## src/rtl/serial_word_receiver.sv

```systemverilog
// LSB-first serial word receiver with valid/ready holding register.
// Optional even-parity bit after the data bits: SERIAL_RX_PARITY_EN.
module serial_word_receiver #(
  parameter int WIDTH = 3
) (
  input  logic             clk,
  input  logic             clr,
  input  logic             di,
  input  logic             shift_en,
  input  logic             sync,
  output logic [WIDTH-1:0] q,
  output logic             q_valid,
  input  logic             q_ready,
  output logic             busy,
  output logic             overrun,
  output logic             parity_err
);

  localparam int CW = $clog2(WIDTH);

  typedef enum logic [1:0] {
    IDLE = 2'd0,
    RECV = 2'd1,
    PAR  = 2'd2
  } state_t;

  state_t           state_q, state_d;
  logic [CW-1:0]    cnt_q, cnt_d;
  logic [WIDTH-1:0] sr_q, sr_d;
  logic [WIDTH-1:0] q_q, q_d;
  logic             qv_q, qv_d;
  logic             ov_q, ov_d;
  logic             pe_q, pe_d;
  logic             busy_q;
  logic [WIDTH-1:0] word;
  logic [WIDTH-1:0] done_word;
  logic             done;
  logic             done_pe;

  assign word = {di, sr_q[WIDTH-1:1]};

  always_comb begin
    state_d   = state_q;
    cnt_d     = cnt_q;
    sr_d      = sr_q;
    done      = 1'b0;
    done_word = word;
    done_pe   = 1'b0;
    q_d       = q_q;
    qv_d      = qv_q;
    ov_d      = ov_q;
    pe_d      = pe_q;

    if (shift_en && sync) begin
      sr_d    = word;
      cnt_d   = CW'(1);
      state_d = RECV;
    end else if (shift_en) begin
      unique case (state_q)
        IDLE: begin
          sr_d    = word;
          cnt_d   = CW'(1);
          state_d = RECV;
        end
        RECV: begin
          sr_d = word;
          if (cnt_q == CW'(WIDTH - 1)) begin
            cnt_d = '0;
`ifdef SERIAL_RX_PARITY_EN
            state_d = PAR;
`else
            state_d = IDLE;
            done    = 1'b1;
`endif
          end else begin
            cnt_d = cnt_q + CW'(1);
          end
        end
`ifdef SERIAL_RX_PARITY_EN
        // sr already holds the full word; the parity bit is not shifted in
        PAR: begin
          state_d   = IDLE;
          done      = 1'b1;
          done_word = sr_q;
          done_pe   = (^sr_q) ^ di;
        end
`endif
        default: begin
          state_d = IDLE;
          cnt_d   = '0;
        end
      endcase
    end else if (sync) begin
      cnt_d   = '0;
      state_d = IDLE;
    end

    if (done) begin
      if (!qv_q || q_ready) begin
        q_d  = done_word;
        pe_d = done_pe;
        qv_d = 1'b1;
      end else begin
        ov_d = 1'b1;
      end
    end else if (qv_q && q_ready) begin
      qv_d = 1'b0;
    end
  end

  always_ff @(posedge clk) begin
    if (clr) begin
      state_q <= IDLE;
      cnt_q   <= '0;
      sr_q    <= '0;
      q_q     <= '0;
      qv_q    <= 1'b0;
      ov_q    <= 1'b0;
      pe_q    <= 1'b0;
      busy_q  <= 1'b0;
    end else begin
      state_q <= state_d;
      cnt_q   <= cnt_d;
      sr_q    <= sr_d;
      q_q     <= q_d;
      qv_q    <= qv_d;
      ov_q    <= ov_d;
      pe_q    <= pe_d;
      busy_q  <= (state_d != IDLE);
    end
  end

  assign q          = q_q;
  assign q_valid    = qv_q;
  assign busy       = busy_q;
  assign overrun    = ov_q;
  assign parity_err = pe_q;

endmodule

```

## config.mk

```make
export PLATFORM = asap7
export DESIGN_NAME = serial_word_receiver
export DESIGN_NICKNAME = d
export VERILOG_FILES = /design/src/rtl/serial_word_receiver.sv
export SDC_FILE = /design/constraint.sdc
export NUM_CORES = 1
export LEC_CHECK = 0
export ABC_AREA = 1
export BUFFER_PORTS_ARGS = -buffer_cell BUFx2_ASAP7_75t_R
export CAP_MARGIN = 20
export CELL_PAD_IN_SITES_DETAIL_PLACEMENT = 0
export CELL_PAD_IN_SITES_GLOBAL_PLACEMENT = 1
export CORE_MARGIN = 2.5
export CORE_UTILIZATION = 30
export CORNER = WC
export CTS_CLUSTER_SIZE = 12
export DETAILED_ROUTE_END_ITERATION = 6
export GPL_TIMING_DRIVEN = 0
export PLACE_DENSITY_LB_ADDON = 0.1
export SLEW_MARGIN = 5
export SYNTH_ARGS = -nofsm -noshare
export SYNTH_HDL_FRONTEND = slang
export SYNTH_SLANG_ARGS = --single-unit
```

## constraint.sdc

```tcl
# times in ps, capacitances in fF
create_clock -name clk -period 625 [get_ports clk]
set_input_delay 62.5 -clock clk [delete_from_list [all_inputs] [get_ports clk]]
set_output_delay 62.5 -clock clk [all_outputs]
set_load 2 [all_outputs]
```

==> flow_metrics.py, run 1 <==
metrics = {
    "worst_setup_path": {
        "slowest_stage": "DFFHQNx1",
        "critPathArrivalTime_ps": 324,
        "slowest_delay_ps": 112,
        "cp_cell_sequence": "INVx2 > NAND2x2 > NOR3x1 > OA21x2",
        "crit_family": "flip-flops",
        "worst-path-buf-inv": 1,
        "cp.depth": 4,
        "r2r_slack_ps": 344,
        "critPathLaunchType": "register",
        "cp_data_required_time_ps": 667,
        "end_kind": "register",
        "rr_worst_depth": 4,
        "path_class": "reg -> reg",
        "cp_max_fo": 5,
    },
    "cts": {
        "clk-insertion-delay-late_ps": 61,
        "clock-sinks": 12,
        "cts_tree": "done",
        "cts_setup_buffers": 0,
        "cts_inserted_buffers": 3,
        "holdBufCountCts": 0,
        "cts.clk_slew.worst_paths_ps": 38,
        "htree_levels": 1,
        "clockBufferDepth": 2,
        "cts_root_buf": "BUFx2",
        "cts_resized": 0,
    },
    "finish": {
        "nets": 91,
        "fin_util_pct": 40.3,
        "final_common_cell": "BUFx2",
        "final_area_um2": 11.3,
        "mostFrequentLayoutCells": "BUFx2, DFFHQNx1, INVx1",
        "drive_gt1_share_pct": 34.5,
        "n_antenna_cell": 0,
        "area_growth_pct": 23.8,
    },
    "synth": {
        "synth.area.top_cells": "DFFHQNx1, AOI21x1, NOR2x1, NAND2x2, OAI21x1",
        "synth_top_area_share_pct": 38.4,
        "synth_area_per_cell_um2": 0.130,
        "yosysSeqAreaShare_pct": 38.4,
        "yosysTopAreaCell": "DFFHQNx1",
        "syn_inst": 70,
        "yosysUniqueCellTypes": 20,
        "syn-cell-area_um2": 9.11,
        "ys_ff_latch": 12,
        "yosys_warnings": 1,
        "synth_fp_nets": 76,
    },
    "floorplanning": {
        "io_pins": 13,
        "start_util_pct": 32.6,
        "rows": 19,
        "core-area_um2": 28.0,
        "die_area_um2": 110,
        "chipWidth_um": 10.5,
        "die_y_um": 10.5,
    },
    "detailed_routing": {
        "detail-route-antenna-nets": 0,
        "wl_per_cell_um": 1.25,
        "wl_m3_um": 57,
        "routed_wl_um": 153,
        "wirelength_m2_um": 67,
        "top_layer_used": "M5",
        "wl_m4_um": 20,
        "vias": 545,
        "drc": 0,
        "vias_per_cell": 4.47,
        "drt_iter0_markers": 19,
        "dr.pass1.iters": 2,
    },
    "timing": {
        "finalCritPeriodShare_pct": 45.0,
        "layout_min_cycle_time_ps": 281,
        "worstMarginPinSlew_ps": 100,
        "tns_ps": 0,
        "worst_slack_ps": 344,
        "slew_violations": 0,
        "hold_violations": 0,
        "fmax_ghz": 3.55,
        "rsz0062_at_grt": "false",
        "relSlewSlack_pct": 68.7,
        "fin_skew_ps": 4.64,
        "finalSetupViolations": 0,
    },
    "power": {
        "power_density_mw_per_mm2": 3160,
        "power.leakage_nw": 121,
        "ir_worst_vdd_mv": 1.26,
    },
    "global_routing": {
        "grt_use_total_pct": 1.90,
        "grt_pass1_wl_um": 258,
        "grt_pass1_vias": 534,
        "grt_start_max_net_pins": 8,
        "grt_overflow": 0,
    },
    "place": {
        "place_area_um2": 10.9,
        "dp_slack_ps": 342,
        "port_buffers": 10,
        "place_congestion": 0.452,
        "dp_hpwl_um": 131,
    },
    "flow_run": {
        "maxCapViolCount": 0,
    },
    "min_path": {
        "hold_path.class": "in -> reg",
        "min_path_cells": 2,
    },
    "status": {
        "status": "completed",
    },
}
## final cells by class
type | count | area (µm²)
fill | 167 | 16.7
multi-input combinational | 40 | 4.61
sequential | 12 | 3.50
tap | 38 | 1.11
inverter | 15 | 0.744
timing repair buffer | 10 | 0.729
clock buffer | 4 | 0.335
buffer | 2 | 0.219
tie | 1 | 0.0437
## kinds of logic (layout without fill, tap and decap cells)
kind of cell / Yosys count / count (layout) / synth area share [%]
other: 1 / 1 / 0.480
AO/OA/AOI/OAI: 18 / 18 / 23.7
buffers and inverters: 17 / 31 / 10.6
flip-flops: 12 / 12 / 38.4
AND/OR/NAND/NOR: 22 / 22 / 26.9
## sequential cells by signal, indices dropped and copies added (netlist names)
name / count
busy: 1
q: 3
state_q: 2
q_valid: 1
overrun: 1
cnt_q: 2
sr_q: 2
## layer usage
metal  global-route usage (%)  vias up
M3                       2.71       22
M2                       4.08      270
M5                      0.918        0
M7                          0        -
M6                          0        0
M4                       1.85        8
M1                          -      245
## worst register-to-register path: stages (launching register included)
cell and delay (ps):
DFFHQNx1 112, INVx2 27, NAND2x2 20, NOR3x1 53
OA21x2 51
## Yosys cell counts
cell type,n
DFFHQNx1,12
INVx1,10
NOR2x1,7
AOI21x1,6
OAI21x1,5
INVx2,4
NAND2x2,4
NAND2x1,3
NAND3x1,3
AND2x2,2
AO21x1,2
AOI211x1,2
OA21x2,2
OR3x1,2
BUFx2,1
BUFx6f,1
INVx3,1
NOR3x1,1
OAI22x1,1
TIELOx1,1
## worst paths after layout
check | startpoint | endpoint
setup reg to reg | cnt_q[1] | q_valid
hold / removal | clr | overrun
setup / recovery | cnt_q[1] | q_valid
hold reg to reg | overrun | overrun
## where the power goes
part           switching (mW)  leakage (nW)  internal (mW)  total (mW)
Clock                 0.00629          4.71        0.00610      0.0124
Sequential           0.000538          31.9         0.0183      0.0189
Combinational         0.00253          84.4        0.00173     0.00434
Total                 0.00936           121         0.0262      0.0356
## metrics by stage
| stage | power (mW) | std cells | hold WS (ps) |
|---|---|---|---|
| finish | 0.0356 | 122 | 10.1 |
| global route | 0.0368 | 122 | 7.80 |
| CTS | 0.0359 | 122 | 9.39 |
| detailed placement | 0.0240 | 118 | 79.4 |
| global placement | 0.0240 | 118 | 78.3 |
| floorplan | 0.0230 | 70 | 75.6 |
(Power assumes the default switching activity.)
==> run 2, diff against run 1 <==
==> constraint.sdc (replaced) <==
# times in ps, capacitances in fF
create_clock -name clk -period 290 [get_ports clk]
set_input_delay 29 -clock clk [delete_from_list [all_inputs] [get_ports clk]]
set_output_delay 29 -clock clk [all_outputs]
set_load 2 [all_outputs]
==> run 2 against run 1 <==
Compared with the run above:
- clock skew decreased by 0.31 ps
- fmax increased by 4.1%
- utilization increased by 1.3 points
- wire length increased by 2.6%
- cell area increased by 3.2%
- worst setup slack got worse by 320 ps
- critical path type unchanged
- critical path depth unchanged
- clock-buffer cell count unchanged
- die area unchanged
- via count increased by 2.9%
- sequential share of layout area decreased by 0.97 points
- final cell count increased by 4.1%
==> flow_metrics.py, run 2 (synthesis gave the netlist of run 1 again) <==
metrics = {
    "worst_setup_path": {
        "path_class": "reg -> reg",
        "slowest_delay_ps": 105,
        "critPathLaunchType": "register",
        "critPathArrivalTime_ps": 313,
        "cp_max_fo": 5,
        "cp_data_required_time_ps": 333,
        "cp_cell_sequence": "INVx3 > NAND2x2 > NOR3x1 > OA21x2",
        "rr_worst_depth": 4,
        "worst-path-buf-inv": 1,
        "end_kind": "register",
        "slowest_stage": "DFFHQNx1",
        "cp.depth": 4,
        "crit_family": "flip-flops",
    },
    "timing": {
        "finalCritPeriodShare_pct": 93.2,
        "fin_skew_ps": 4.32,
        "rsz0062_at_grt": "false",
        "tns_ps": 0,
        "hold_violations": 0,
        "fmax_ghz": 3.70,
        "relSlewSlack_pct": 68.7,
        "finalSetupViolations": 0,
        "worstMarginPinSlew_ps": 100,
        "slew_violations": 0,
        "layout_min_cycle_time_ps": 270,
    },
    "finish": {
        "mostFrequentLayoutCells": "BUFx2, DFFHQNx1, INVx1",
        "drive_gt1_share_pct": 38.2,
        "n_antenna_cell": 0,
        "nets": 96,
        "final-seq-area_um2": 3.50,
        "area_growth_pct": 27.8,
        "largest_register_ffs": 3,
        "multi_input_area_um2": 4.61,
        "final_area_um2": 11.6,
        "nFillCells": 168,
        "final_common_cell": "BUFx2",
    },
    "power": {
        "power.leakage_nw": 128,
        "power_density_mw_per_mm2": 6610,
        "ir_worst_vdd_mv": 2.73,
    },
    "floorplanning": {
        "io_pins": 13,
        "chipWidth_um": 10.5,
        "core-area_um2": 28.0,
        "die_y_um": 10.5,
        "start_util_pct": 32.6,
        "rows": 19,
        "die_area_um2": 110,
    },
    "detailed_routing": {
        "routed_wl_um": 157,
        "wl_m3_um": 58,
        "vias": 561,
        "dr.pass1.iters": 2,
        "vias_per_cell": 4.42,
        "wirelength_m2_um": 69,
        "wl_per_cell_um": 1.24,
        "drc": 0,
        "detail-route-antenna-nets": 0,
        "wl_m4_um": 20,
        "drt_iter0_markers": 20,
    },
    "cts": {
        "cts.clk_slew.worst_paths_ps": 38,
        "cts_inserted_buffers": 3,
        "clock-sinks": 12,
        "clk-insertion-delay-late_ps": 61,
        "cts_resized": 0,
        "clockBufferDepth": 2,
        "htree_levels": 1,
        "cts_tree": "done",
        "cts_root_buf": "BUFx2",
    },
    "min_path": {
        "hold_path.class": "in -> reg",
        "min_path_cells": 3,
    },
    "place": {
        "place_congestion": 0.452,
        "port_buffers": 10,
        "dp_hpwl_um": 131,
        "place_area_um2": 10.9,
    },
    "global_routing": {
        "grt_pass1_wl_um": 259,
        "grt_pass1_vias": 542,
        "grt_overflow": 0,
        "grt_start_max_net_pins": 8,
        "grt_use_total_pct": 1.91,
    },
    "status": {
        "status": "completed",
    },
    "flow_run": {
        "maxCapViolCount": 0,
    },
}
-- run 2: timing repair --
action | in CTS | in global routing
endpoints found under the setup margin | 0 | 4
setup buffers | 0 | 4
hold buffers | 1 | 0
hold endpoints to repair | 5 | 0
-- run 2: final cells by class --
class / count / share of cell area [%]
Buffer: 2 / 1.88
Clock buffer: 4 / 2.88
Timing Repair Buffer: 15 / 9.39
Multi-Input combinational cell: 40 / 39.5
Tap cell: 38 / 9.51
Sequential cell: 12 / 30.0
Inverter: 15 / 6.38
Tie cell: 1 / 0.375
-- run 2: layer usage --
metal  GRT usage, %  share of wire, %
M2             4.08                44
M3             2.68                37
M4             1.85                13
M5             1.03               5.1
M6                0                 0
M7                0                 0
-- run 2: path summary, 6_finish.rpt --
check                           startpoint       to  slack, ps
worst min register to register     overrun  overrun         78
worst min-delay path                   clr  overrun          2
worst max register to register  state_q[0]  q_valid         20
worst max-delay path            state_q[0]  q_valid         20
-- run 2: metrics by stage --
| step | utilization [%] | instances | hold slack [ps] | setup WS (ps) | power (mW) |
|---|---|---|---|---|---|
| global placement | 39.1 | 118 | 50.1 | 7.29 | 0.0517 |
| finish | 41.6 | 127 | 2.11 | 19.7 | 0.0770 |
| global route | 41.6 | 127 | 0.515 | 7.05 | 0.0795 |
| floorplan | - | 70 | 45.8 | 22.8 | 0.0493 |
| detailed placement | 39.1 | 118 | 50.4 | 6.70 | 0.0516 |
| CTS | 40.6 | 123 | 1.04 | 6.67 | 0.0775 |
-- run 2: worst register-to-register path, stage by stage (launching register included) --
cell and delay (ps):
DFFHQNx1 105, INVx3 28, NAND2x2 20, NOR3x1 48, OA21x2 51
-- run 2: where the power goes --
group / internal [mW] / leakage [nW] / switching [mW]
Sequential: 0.0395 / 31.9 / 0.00111
Clock: 0.0131 / 4.71 / 0.0136
Combinational: 0.00395 / 91.4 / 0.00563
==> run 3, diff against run 2 <==
--- a/config.mk
+++ b/config.mk
@@ -5,7 +5,6 @@
 export SDC_FILE = /design/constraint.sdc
 export NUM_CORES = 1
 export LEC_CHECK = 0
-export ABC_AREA = 1
 export BUFFER_PORTS_ARGS = -buffer_cell BUFx2_ASAP7_75t_R
 export CAP_MARGIN = 20
 export CELL_PAD_IN_SITES_DETAIL_PLACEMENT = 0
==> run 3 against run 2 <==
Compared with the run above:
- the flow now finishes with violations (setup timing)
- critical path type unchanged
- highest routed layer unchanged
- first-iteration DRC count shrank 15%
- worst setup slack worse by 42 ps
- area after synthesis is 6.4% lower
==> flow_metrics.py, run 3 <==
metrics = {
    "synth": {
        "synth.area.top_cells": "DFFHQNx1, BUFx6f, OA211x2, INVx1, NAND2x1",
        "synth_xor_area_share_pct": 0,
        "synth_comb_area_leader": "compound AO/OA/AOI/OAI gates",
        "synth_area_per_cell_um2": 0.127,
        "yosysTopAreaCell": "DFFHQNx1",
        "ys.flop_type": "DFFHQNx1",
        "synth_top_area_share_pct": 41.0,
        "yosys_warnings": 1,
        "synth-simple-area-share_pct": 19.3,
        "ys_ff_latch": 12,
        "synth_common_cells": "DFFHQNx1, INVx1, NAND2x1",
        "synth_fp_nets": 73,
        "async_flop_share_pct": 0,
        "synth_compound_area_share_pct": 23.6,
        "yosysUniqueCellTypes": 20,
        "syn-cell-area_um2": 8.53,
        "synth_fa_ha_area_share_pct": 0,
        "yosysSeqAreaShare_pct": 41.0,
        "syn_inst": 67,
    },
    "timing": {
        "hold_violations": 0,
        "fin_skew_ps": 5.21,
        "tns_ps": -68.7,
        "worstMarginPinSlew_ps": 81.1,
        "rsz0062_at_grt": "true",
        "fmax_ghz": 3.20,
        "relSlewSlack_pct": 74.7,
        "slew_violations": 0,
        "finalCritPeriodShare_pct": 108,
        "finalSetupViolations": 4,
        "layout_min_cycle_time_ps": 313,
        "worst_slack_ps": -22.6,
        "hold_ws_ps": 4.88,
    },
    "global_routing": {
        "grt_start_max_net_pins": 9,
        "grt_overflow": 0,
        "grt_pass1_wl_um": 248,
        "grt_pass1_vias": 543,
        "grt_use_total_pct": 1.82,
    },
    "flow_run": {
        "maxCapViolCount": 0,
    },
    "detailed_routing": {
        "vias_per_cell": 4.59,
        "drt_iter0_markers": 17,
        "dr.pass1.iters": 2,
        "vias": 564,
        "routed_wl_um": 149,
        "wl_per_cell_um": 1.21,
        "detail-route-antenna-nets": 0,
        "drc": 0,
    },
    "finish": {
        "largest_register_ffs": 3,
        "n_antenna_cell": 0,
        "drive_gt1_share_pct": 47.1,
        "final_area_um2": 10.8,
        "mostFrequentLayoutCells": "BUFx2, INVx1, DFFHQNx1",
        "fin_cells": 123,
        "area_growth_pct": 26.5,
        "final_common_cell": "BUFx2",
        "nets": 92,
    },
    "worst_setup_path": {
        "end_kind": "register",
        "slowest_stage": "DFFHQNx1",
        "critPathArrivalTime_ps": 355,
        "cp_max_fo": 6,
        "cp_cell_sequence": "OR2x2 > OR5x1 > BUFx6f > NAND2x1 > OA211x2",
        "path_class": "reg -> reg",
        "cp_data_required_time_ps": 332,
        "critPathLaunchType": "register",
        "slowest_delay_ps": 85,
    },
    "status": {
        "status": "finished, violations left",
        "failed_checks": "setup timing",
    },
    "cts": {
        "htree_levels": 1,
        "cts.clk_slew.worst_paths_ps": 37,
        "clock-sinks": 12,
        "clockBufferDepth": 2,
        "cts_inserted_buffers": 3,
        "cts_tree": "done",
        "clk-insertion-delay-late_ps": 61,
        "cts_root_buf": "BUFx2",
    },
    "place": {
        "place_inst": 116,
        "place_congestion": 0.453,
        "dp_hpwl_um": 115,
        "port_buffers": 11,
        "place_area_um2": 10.4,
        "dp_slack_ps": -76.3,
    },
    "power": {
        "ir_worst_vdd_mv": 2.60,
        "power.leakage_nw": 131,
        "switchingPower_mw": 0.0180,
        "power_density_mw_per_mm2": 6940,
        "clockPowerShare_pct": 34.7,
        "p_int_mw": 0.0568,
        "seq_power_share_pct": 53.5,
        "switching_share_pct": 24.0,
        "comb_power_share_pct": 11.8,
    },
    "min_path": {
        "hold_path.class": "in -> reg",
    },
    "floorplanning": {
        "io_pins": 13,
        "die_area_um2": 107,
        "start_util_pct": 31.4,
        "die_y_um": 10.3,
        "core-area_um2": 27.1,
        "chipWidth_um": 10.3,
        "rows": 19,
    },
}
-- run 3: repair_timing --
action                                 4_1_cts  5_1_grt
setup endpoints to repair                    5        7
hold buffers                                 1        0
pin swaps                                    6        5
setup buffers                                3        2
gates cloned                                 0        0
endpoints found under the hold margin        3        0
gates resized for setup                      0        1
-- run 3: cell families after synthesis --
kind of cell / after synthesis
AO/OA/AOI/OAI: 17
other: 1
flip-flops: 12
AND/OR/NAND/NOR: 18
buffers and inverters: 19
-- run 3: layer usage --
metal / up-vias / wire [µm] / global-route usage [%]
M7: - / 0 / 0
M6: 0 / 0 / 0
M5: 0 / 5 / 0.636
M4: 9 / 19 / 1.96
M3: 22 / 61 / 2.81
M2: 285 / 63 / 3.68
M1: 248 / - / -
-- run 3: critical path, delay by kind of cell (launching register included) --
| kind | cells | cell delay (ps) |
|---|---|---|
| AOI/OAI and AO/OA | 1 | 41 |
| buffers and inverters | 1 | 35 |
| DFF | 1 | 85 |
| and+or+nand+nor | 3 | 133 |
-- run 3: final timing paths --
kind	end	from	depth (start not counted)	slack (ps)
worst min register to register	overrun	overrun	1	79
worst min-delay path	overrun	q_ready	3	5
worst max register to register	q[2]	state_q[0]	5	-23
worst max-delay path	q[2]	state_q[0]	5	-23
-- run 3: final cells by class --
class	count	area [µm²]
Tie cell	1	0.0437
Sequential cell	12	3.50
Fill cell	157	16.4
Inverter	12	0.525
Multi-Input combinational cell	35	3.66
Timing Repair Buffer	17	1.25
Tap cell	38	1.11
Buffer	4	0.365
Clock buffer	4	0.335
-- run 3: power by group through the flow --
stage	Sequential (mW)	Combinational, mW	Clock, mW
global route	0.0401	0.00932	0.0283
finish	0.0401	0.00883	0.0260
floorplan	0.0419	0.00526	0
detailed placement	0.0420	0.00770	0
CTS	0.0401	0.00871	0.0270
global placement	0.0420	0.00765	0
-- run 3: metrics by stage --
step                util [%]  total power, mW
floorplan                  -           0.0471
global placement        38.5           0.0496
detailed placement      38.5           0.0497
CTS                     39.2           0.0758
global route            39.7           0.0777
finish                  39.7           0.0749
